--- config.mk ---
export PLATFORM = ihp-sg13g2
export DESIGN_NAME = gate_tree_compare
export DESIGN_NICKNAME = d
export VERILOG_FILES = /design/src/rtl/gate_tree_compare.sv
export SDC_FILE = /design/constraint.sdc
export NUM_CORES = 1
export LEC_CHECK = 0
export BUFFER_PORTS_ARGS = -buffer_cell sg13g2_buf_2
export CAP_MARGIN = 20
export CORE_MARGIN = 25
export CORE_UTILIZATION = 25
export CTS_BUF_LIST = sg13g2_buf_16
export DETAILED_ROUTE_END_ITERATION = 10
export PLACE_DENSITY = 0.46
export REMOVE_ABC_BUFFERS = 1
export SYNTH_ARGS = -nofsm -noshare
export SYNTH_HDL_FRONTEND = slang
export SYNTH_SLANG_ARGS = --single-unit
--- constraint.sdc ---
create_clock -name clk_i -period 1 [get_ports clk_i]
set_input_delay 0.1 -clock clk_i [delete_from_list [all_inputs] [get_ports clk_i]]
set_output_delay 0.1 -clock clk_i [all_outputs]
set_load 0.02 [all_outputs]
--- src/rtl/gate_tree_compare.sv ---
// gate_tree_compare: reduces an N-bit vector with a runtime-selected gate along two paths
// (a flat single-expression reduction and a tree of 2-input gates, optionally registered per
// level), compares the two cycle-aligned results and keeps a sticky error flag plus a
// saturating mismatch counter.
//
// Ports:
//   clk_i        clock, rising edge
//   rst_i        synchronous active-high reset
//   in_valid_i   in_data_i / op_i / inj_fault_i valid this cycle
//   in_data_i    N-bit vector to reduce
//   op_i         00 AND, 01 OR, 10 XOR, 11 NAND
//   inj_fault_i  invert the tree result of this sample
//   clr_err_i    clear err_o / err_cnt_o
//   out_valid_o  one-cycle pulse: out_tree_o / out_flat_o hold a new result
//   out_tree_o   tree-path result
//   out_flat_o   flat-path result
//   err_o        sticky mismatch flag
//   err_cnt_o    saturating mismatch count
module gate_tree_compare #(
    parameter int unsigned N     = 8,
    parameter int unsigned PIPE  = 1,
    parameter int unsigned CNT_W = 8
) (
    input  logic             clk_i,
    input  logic             rst_i,
    input  logic             in_valid_i,
    input  logic [N-1:0]     in_data_i,
    input  logic [1:0]       op_i,
    input  logic             inj_fault_i,
    input  logic             clr_err_i,
    output logic             out_valid_o,
    output logic             out_tree_o,
    output logic             out_flat_o,
    output logic             err_o,
    output logic [CNT_W-1:0] err_cnt_o
);

    localparam int unsigned L = (N > 1) ? $clog2(N) : 0;

    localparam logic [1:0] OpOr   = 2'b01;
    localparam logic [1:0] OpXor  = 2'b10;
    localparam logic [1:0] OpNand = 2'b11;

    // Width of tree level lvl: each level halves, rounding up for the odd leftover bit.
    function automatic int unsigned lvl_w(input int unsigned lvl);
        int unsigned w;
        w = N;
        for (int unsigned i = 0; i < lvl; i++) begin
            w = (w + 1) / 2;
        end
        return w;
    endfunction

    // NAND reduces as AND inside the tree; the inversion happens once at the output.
    function automatic logic gate2(input logic a, input logic b, input logic [1:0] o);
        case (o)
            OpOr:    gate2 = a | b;
            OpXor:   gate2 = a ^ b;
            default: gate2 = a & b;
        endcase
    endfunction

    // Capture stage: data, op and fault travel together from here on.
    logic         vld0_q;
    logic [N-1:0] data0_q;
    logic [1:0]   op0_q;
    logic         flt0_q;
    logic         flat0;

    always_ff @(posedge clk_i) begin
        if (rst_i) begin
            vld0_q <= 1'b0;
        end else begin
            vld0_q <= in_valid_i;
        end
        if (in_valid_i) begin
            data0_q <= in_data_i;
            op0_q   <= op_i;
            flt0_q  <= inj_fault_i;
        end
    end

    always_comb begin
        case (op0_q)
            OpOr:    flat0 = |data0_q;
            OpXor:   flat0 = ^data0_q;
            default: flat0 = &data0_q;
        endcase
    end

    // Level 0 is the captured vector; level L is the single tree bit. The flat result rides
    // alongside as sideband so both paths stay aligned.
    for (genvar l = 0; l <= L; l++) begin : g_lvl
        localparam int unsigned W = lvl_w(l);
        logic         vld;
        logic         flt;
        logic         flat;
        logic [1:0]   op;
        logic [W-1:0] val;

        if (l == 0) begin : g_base
            assign vld  = vld0_q;
            assign flt  = flt0_q;
            assign flat = flat0;
            assign op   = op0_q;
            assign val  = data0_q;
        end else begin : g_step
            localparam int unsigned PW = lvl_w(l - 1);
            logic [W-1:0] val_d;

            for (genvar i = 0; i < W; i++) begin : g_bit
                if (2 * i + 1 < PW) begin : g_pair
                    assign val_d[i] = gate2(g_lvl[l-1].val[2*i], g_lvl[l-1].val[2*i+1],
                                            g_lvl[l-1].op);
                end else begin : g_pass
                    assign val_d[i] = g_lvl[l-1].val[2*i];
                end
            end

            if (PIPE != 0) begin : g_reg
                always_ff @(posedge clk_i) begin
                    if (rst_i) begin
                        vld <= 1'b0;
                    end else begin
                        vld <= g_lvl[l-1].vld;
                    end
                    val  <= val_d;
                    op   <= g_lvl[l-1].op;
                    flt  <= g_lvl[l-1].flt;
                    flat <= g_lvl[l-1].flat;
                end
            end else begin : g_comb
                assign vld  = g_lvl[l-1].vld;
                assign val  = val_d;
                assign op   = g_lvl[l-1].op;
                assign flt  = g_lvl[l-1].flt;
                assign flat = g_lvl[l-1].flat;
            end
        end
    end

    logic top_vld;
    logic top_nand;
    logic tree_bit;
    logic flat_bit;

    assign top_vld  = g_lvl[L].vld;
    assign top_nand = (g_lvl[L].op == OpNand);
    assign tree_bit = g_lvl[L].val[0] ^ top_nand ^ g_lvl[L].flt;
    assign flat_bit = g_lvl[L].flat ^ top_nand;

    logic out_valid_q;
    logic out_tree_q;
    logic out_flat_q;

    always_ff @(posedge clk_i) begin
        if (rst_i) begin
            out_valid_q <= 1'b0;
            out_tree_q  <= 1'b0;
            out_flat_q  <= 1'b0;
        end else begin
            out_valid_q <= top_vld;
            if (top_vld) begin
                out_tree_q <= tree_bit;
                out_flat_q <= flat_bit;
            end
        end
    end

    // Compare works on the registered outputs, so error state trails out_valid by one cycle.
    logic             mismatch;
    logic             err_q;
    logic             err_d;
    logic [CNT_W-1:0] err_cnt_q;
    logic [CNT_W-1:0] err_cnt_d;

    assign mismatch = out_valid_q & (out_tree_q ^ out_flat_q);

    always_comb begin
        err_d     = err_q;
        err_cnt_d = err_cnt_q;
        if (clr_err_i) begin
            // A mismatch arriving with the clear is kept as the first new event.
            err_d     = mismatch;
            err_cnt_d = mismatch ? CNT_W'(1) : '0;
        end else if (mismatch) begin
            err_d = 1'b1;
            if (err_cnt_q != '1) begin
                err_cnt_d = err_cnt_q + CNT_W'(1);
            end
        end
    end

    always_ff @(posedge clk_i) begin
        if (rst_i) begin
            err_q     <= 1'b0;
            err_cnt_q <= '0;
        end else begin
            err_q     <= err_d;
            err_cnt_q <= err_cnt_d;
        end
    end

    assign out_valid_o = out_valid_q;
    assign out_tree_o  = out_tree_q;
    assign out_flat_o  = out_flat_q;
    assign err_o       = err_q;
    assign err_cnt_o   = err_cnt_q;

endmodule
==> impl_metrics.ini, run 1 <==
[timing]
fmax_mhz = 1040
finalCritPeriodShare_pct = 96.0
tightestPinTransition_ns = 0.267
finalHoldViolCount = 0
drv_fanout = 0
rsz0062_at_grt = yes
skew_ns = 0.00613
fin_tns_setup_ns = 0
fin_crit_ns = 0.960
slew_headroom_pct = 89.3
drv_slew = 0
setup_viol = 0

[clock_tree]
clk_pin_slew_ns = 0.02
numCtsBuffers = 9
clockBufferDepth = 2
clock_latency_ns = 0.16
tritoncts = built
h-tree-depth = 3
postCtsHoldBufs = 0
cts_root_buffer = buf_16
cts_sinks = 46

[floorplan]
num_rows = 30
die_w_um = 169
pin_count = 27
coreArea_um2 = 13400
n_tap_cell = 0
die_area_um2 = 28400
initial_utilization_pct = 26.3
die_y_um = 169

[grt]
grt_use_total_pct = 2.58
grt_max_degree = 9
grt_pass1_wl_um = 8120
grt_overflow_total = 0
grt_pass1_vias = 1314
antenna_found_initial = 0

[synth]
ys_top_cells_by_area = dfrbpq_1 64%, mux2_1 6.7%, xnor2_1 5.0%
synthDistinctLibCells = 25
yosys_warnings = 1
synth_area_um2 = 3520
synth_area_leader_cell = dfrbpq_1
ys_seq_area_share_pct = 64.1
synth-seq-cells = 46
syn_inst = 163
yosys.area.top_type_share_pct = 64.1
synth_area_per_cell_um2 = 21.6

[finish]
drive_gt1_share_pct = 16.0
fin_area_um2 = 4590
diodes = 0
final_nets = 271
area_delta_synth_final_pct = 30.4
layout_common_cells = 46 x dfrbpq_1, 46 x tiehi, 28 x buf_2, 13 x mux2_1

[setup_path]
crit_path_max_fanout = 4
reg2reg_depth = 6
crit_path_end = err_cnt_o[0]$_SDFFE_PP0P_
rr_endpoint = err_cnt_o[0]$_SDFFE_PP0P_
crit_required_ns = 1.03
critPathLaunchType = flip-flop
crit_start = err_cnt_o[0]$_SDFFE_PP0P_
worst-setup-path-type = reg2reg
r2r_slack_ns = 0.04
rr_startpoint = err_cnt_o[0]$_SDFFE_PP0P_
crit_path_end_kind = flip-flop
worstPathArrival_ns = 0.99

[drt]
drc = 0
drtIter0Drc = 23
metal3_wirelength_um = 2150
top_layer = Metal4
wl_metal2_um = 2770
dr_total_vias = 1226
firstDrtPassIters = 3
wl_per_cell_um = 19.3
wirelength_um = 4930
vias_per_cell = 4.79
ant_nets = 0
wl_metal4_um = 18

[place]
portBuffers = 26
place_area_um2 = 4140
place_congestion = 0.473
dpl.hpwl_um = 3800

[status]
status = complete, no violations

[worst_hold_path]
hold_path_class = in2reg

[run]
drv_cap = 0

[pwr]
peakVddDrop_v = 0.0120
p_leak_nw = 571
power_density_nw_per_um2 = 1070
-- worst max-delay path, cell delays in order, from the launching register on --
cell and delay [ns]:
dfrbpq_1 0.18, and4_2 0.21, nand4_1 0.09, buf_2 0.11, buf_1 0.07, and4_2 0.09, nor3_1 0.08
-- metrics by stage --
step                hold slack [ns]  total power [mW]  std cells  setup WS [ns]  utilization (%)
floorplan                     0.153              3.01        205        0.00209                -
global placement              0.186              3.09        243        0.00872             30.9
detailed placement            0.186              3.09        243       -0.00865             30.9
CTS                          0.0820              4.99        255         0.0183             34.1
global route                 0.0668              5.13        256        -0.0711             34.3
finish                       0.0894              4.93        256         0.0401             34.3
-- Yosys cell counts --
library cell,instances
and4_2,2
nand3_1,6
or4_1,1
tiehi,1
xor2_1,3
inv_1,4
nor2_1,5
mux2_1,13
nand2b_1,3
and4_1,2
buf_1,2
a22oi_1,2
xnor2_1,12
buf_4,1
and2_1,6
a21oi_1,12
nor2b_1,8
o21ai_1,12
dfrbpq_1,46
nand2_1,11
nor3_1,1
nor4_1,2
and3_1,1
nand4_1,2
or2_1,5
-- report_power, final --
part	internal, mW	switching (mW)
combinational	0.150	0.132
clock	1.31	0.547
sequential	2.72	0.0719
total	4.18	0.750
-- kinds of logic after synthesis --
kind of cell           after synthesis  synth area share, %
AO/OA/AOI/OAI                       26                 6.81
XOR/XNOR                            15                 6.19
buffers and inverters                7                 1.44
flip-flops                          46                 64.1
multiplexers                        13                 6.71
other                                1                0.206
AND/OR/NAND/NOR                     55                 14.6
-- area by class of cell --
cell class                      instances  area (um^2)
Clock buffer                            9          408
Clock inverter                          2         10.9
Fill cell                             882         8800
Inverter                                4         21.8
Multi-Input combinational cell        109         1220
Sequential cell                        46         2250
Tie cell                               46          334
Timing Repair Buffer                   40          341
-- state kept, by name, summed over array words and instances, names as in the netlist --
| signal | flops |
|---|---|
| g_lvl.val | 7 |
| g_lvl.flt | 3 |
| g_lvl.op | 8 |
| err_o | 1 |
| g_lvl.flat | 3 |
| flt0_q | 1 |
| out_valid_o | 1 |
| out_flat_o | 1 |
| g_lvl.vld | 4 |
| out_tree_o | 1 |
| data0_q | 8 |
| err_cnt_o | 8 |
-- worst min path at each step --
stage,start,to,cells after the start
final,clr_err_i,err_cnt_o[4]$_SDFFE_PP0P_,2
after global routing,clr_err_i,err_cnt_o[4]$_SDFFE_PP0P_,2
after CTS,clr_err_i,err_cnt_o[4]$_SDFFE_PP0P_,2
after detailed placement,g_lvl[2].flat$_DFF_P_,g_lvl[3].flat$_DFF_P_,0
after global placement,g_lvl[1].flat$_DFF_P_,g_lvl[2].flat$_DFF_P_,0
after floorplan,rst_i,g_lvl[0].vld$_SDFF_PP0_,1
-- metal layers --
metal | GRT usage [%] | vias up
Metal1 | - | 736
Metal2 | 6.52 | 488
Metal4 | 0 | 0
Metal3 | 4.08 | 2
Metal5 | 0 | -
-- repair_timing --
action                                  CTS  global route
endpoints found under the setup margin    2             7
resized for setup                         0             2
setup buffers                             1             1
pin swaps                                 1             3
Note: power is estimated with default switching activity, not from simulation.
==> run 2, diff against run 1 <==
--- a/config.mk
+++ b/config.mk
@@ -7,12 +7,10 @@
 export LEC_CHECK = 0
 export BUFFER_PORTS_ARGS = -buffer_cell sg13g2_buf_2
 export CAP_MARGIN = 20
-export CORE_MARGIN = 25
 export CORE_UTILIZATION = 25
 export CTS_BUF_LIST = sg13g2_buf_16
 export DETAILED_ROUTE_END_ITERATION = 10
 export PLACE_DENSITY = 0.46
-export REMOVE_ABC_BUFFERS = 1
 export SYNTH_ARGS = -nofsm -noshare
 export SYNTH_HDL_FRONTEND = slang
 export SYNTH_SLANG_ARGS = --single-unit
==> run 2 against run 1 <==
Effect of this change:
- clock skew fell by 0.0043 ns
- clock power about the same
- sequential share of layout area up 0.098 points
- critical path type unchanged
- critical endpoint is now err_cnt_o[1]$_SDFFE_PP0P_
- largest cell class unchanged
- largest power group unchanged
==> impl_metrics.ini, run 2 (synthesized netlist as in run 1, its figures left out) <==
[place]
dpl.hpwl_um = 3440
portBuffers = 26
place_area_um2 = 4130
place_congestion = 0.468

[timing]
setup_viol = 0
drv_slew = 0
finalCritPeriodShare_pct = 95.2
tightestPinTransition_ns = 0.259
skew_ns = 0.00179
fin_tns_setup_ns = 0
fmax_mhz = 1050
finalHoldViolCount = 0
rsz0062_at_grt = yes
fin_crit_ns = 0.952
drv_fanout = 0
slew_headroom_pct = 89.7

[floorplan]
initial_utilization_pct = 25.4
die_area_um2 = 23600
coreArea_um2 = 13800
n_tap_cell = 0
pin_count = 27
num_rows = 31
die_w_um = 154
die_y_um = 154

[setup_path]
critPathLaunchType = flip-flop
crit_start = err_cnt_o[0]$_SDFFE_PP0P_
crit_path_end = err_cnt_o[1]$_SDFFE_PP0P_
crit_path_end_kind = flip-flop
worstPathArrival_ns = 0.99
crit_path_max_fanout = 3
worst-setup-path-type = reg2reg
rr_endpoint = err_cnt_o[1]$_SDFFE_PP0P_
reg2reg_depth = 6
rr_startpoint = err_cnt_o[0]$_SDFFE_PP0P_
crit_required_ns = 1.04
r2r_slack_ns = 0.05

[drt]
ant_nets = 0
wl_per_cell_um = 17.7
firstDrtPassIters = 3
drtIter0Drc = 21
wirelength_um = 4510
vias_per_cell = 4.64
drc = 0
dr_total_vias = 1183

[finish]
final_nets = 270
diodes = 0
drive_gt1_share_pct = 16.5
fin_area_um2 = 4580
mostFrequentLayoutCell = tiehi
area_delta_synth_final_pct = 30.3
layout_common_cells = 46 x tiehi, 45 x dfrbpq_1, 28 x buf_2, 13 x mux2_1

[pwr]
peakVddDrop_v = 0.00734
power_density_nw_per_um2 = 1070
p_leak_nw = 601

[clock_tree]
postCtsHoldBufs = 0
cts_sinks = 46
tritoncts = built
clockBufferDepth = 2
cts_root_buffer = buf_16
h-tree-depth = 3
numCtsBuffers = 9
clk_pin_slew_ns = 0.02
clock_latency_ns = 0.16

[grt]
grt_pass1_wl_um = 7530
antenna_found_initial = 0
grt_pass1_vias = 1246
grt_use_total_pct = 2.91
grt_overflow_total = 0
grt_max_degree = 9

[status]
status = complete, no violations

[run]
drv_cap = 0

[worst_hold_path]
hp-start = clr_err_i
hold_path_class = in2reg
[run 2: changes by cell type in the layout (fill, tap and decap cells not counted)]
| cell | delta |
|---|---|
| buf_1 | -1 |
| dfrbpq_1 | -1 |
| dfrbpq_2 | +1 |
[run 2: worst min-delay path by stage]
| stage | to | slack [ns] | cells after the start |
|---|---|---|---|
| after floorplan | err_cnt_o[4]$_SDFFE_PP0P_ | 0.16 | 1 |
| after global placement | g_lvl[2].flat$_DFF_P_ | 0.19 | 0 |
| after detailed placement | g_lvl[2].flat$_DFF_P_ | 0.19 | 0 |
| after CTS | err_cnt_o[4]$_SDFFE_PP0P_ | 0.08 | 2 |
| after global routing | err_cnt_o[4]$_SDFFE_PP0P_ | 0.09 | 2 |
| final | err_cnt_o[4]$_SDFFE_PP0P_ | 0.09 | 2 |
[run 2: routing by layer]
| metal | vias to the layer above | GRT usage [%] | routed length, um |
|---|---|---|---|
| Metal1 | 737 | - | - |
| Metal2 | 444 | 7.66 | 2660 |
| Metal5 | - | 0 | 0 |
| Metal4 | 0 | 0 | 7 |
| Metal3 | 2 | 4.38 | 1840 |
[run 2: timing repair]
action                                  in CTS  in global routing
endpoints found under the setup margin       2                  5
pin swaps                                    1                  2
gates resized for setup                      0                  3
setup buffers                                1                  1
[run 2: critical path: stages (launching register included)]
cell      delay [ns]
dfrbpq_2        0.18
and4_2          0.20
nand4_1         0.10
buf_2           0.12
nand3_1         0.05
xnor2_1         0.09
and2_1          0.10
[run 2: final cells by class]
class	instances	area, um^2
tie cells	46	334
fillers	907	9260
repair buffers	39	334
clock inverters	2	10.9
multi-input cells	109	1220
inverters	4	21.8
flip-flops and latches	46	2260
clock buffers	9	408
[run 2: power breakdown]
| group | internal, mW | total, mW | switching, mW |
|---|---|---|---|
| clock network | 1.31 | 1.85 | 0.539 |
| logic | 0.150 | 0.282 | 0.132 |
| registers | 2.72 | 2.79 | 0.0698 |
| total | 4.18 | 4.92 | 0.741 |
[run 2: stage by stage]
stage / utilization (%) / total power, mW / setup slack [ns] / hold slack [ns] / std cells
floorplan: - / 3.01 / 0.00209 / 0.161 / 208
global placement: 29.9 / 3.09 / -0.00557 / 0.185 / 242
detailed placement: 29.9 / 3.09 / -0.0185 / 0.185 / 242
CTS: 33.0 / 4.98 / 0.0287 / 0.0790 / 254
global route: 33.1 / 5.10 / -0.0296 / 0.0899 / 255
finish: 33.1 / 4.92 / 0.0480 / 0.0870 / 255
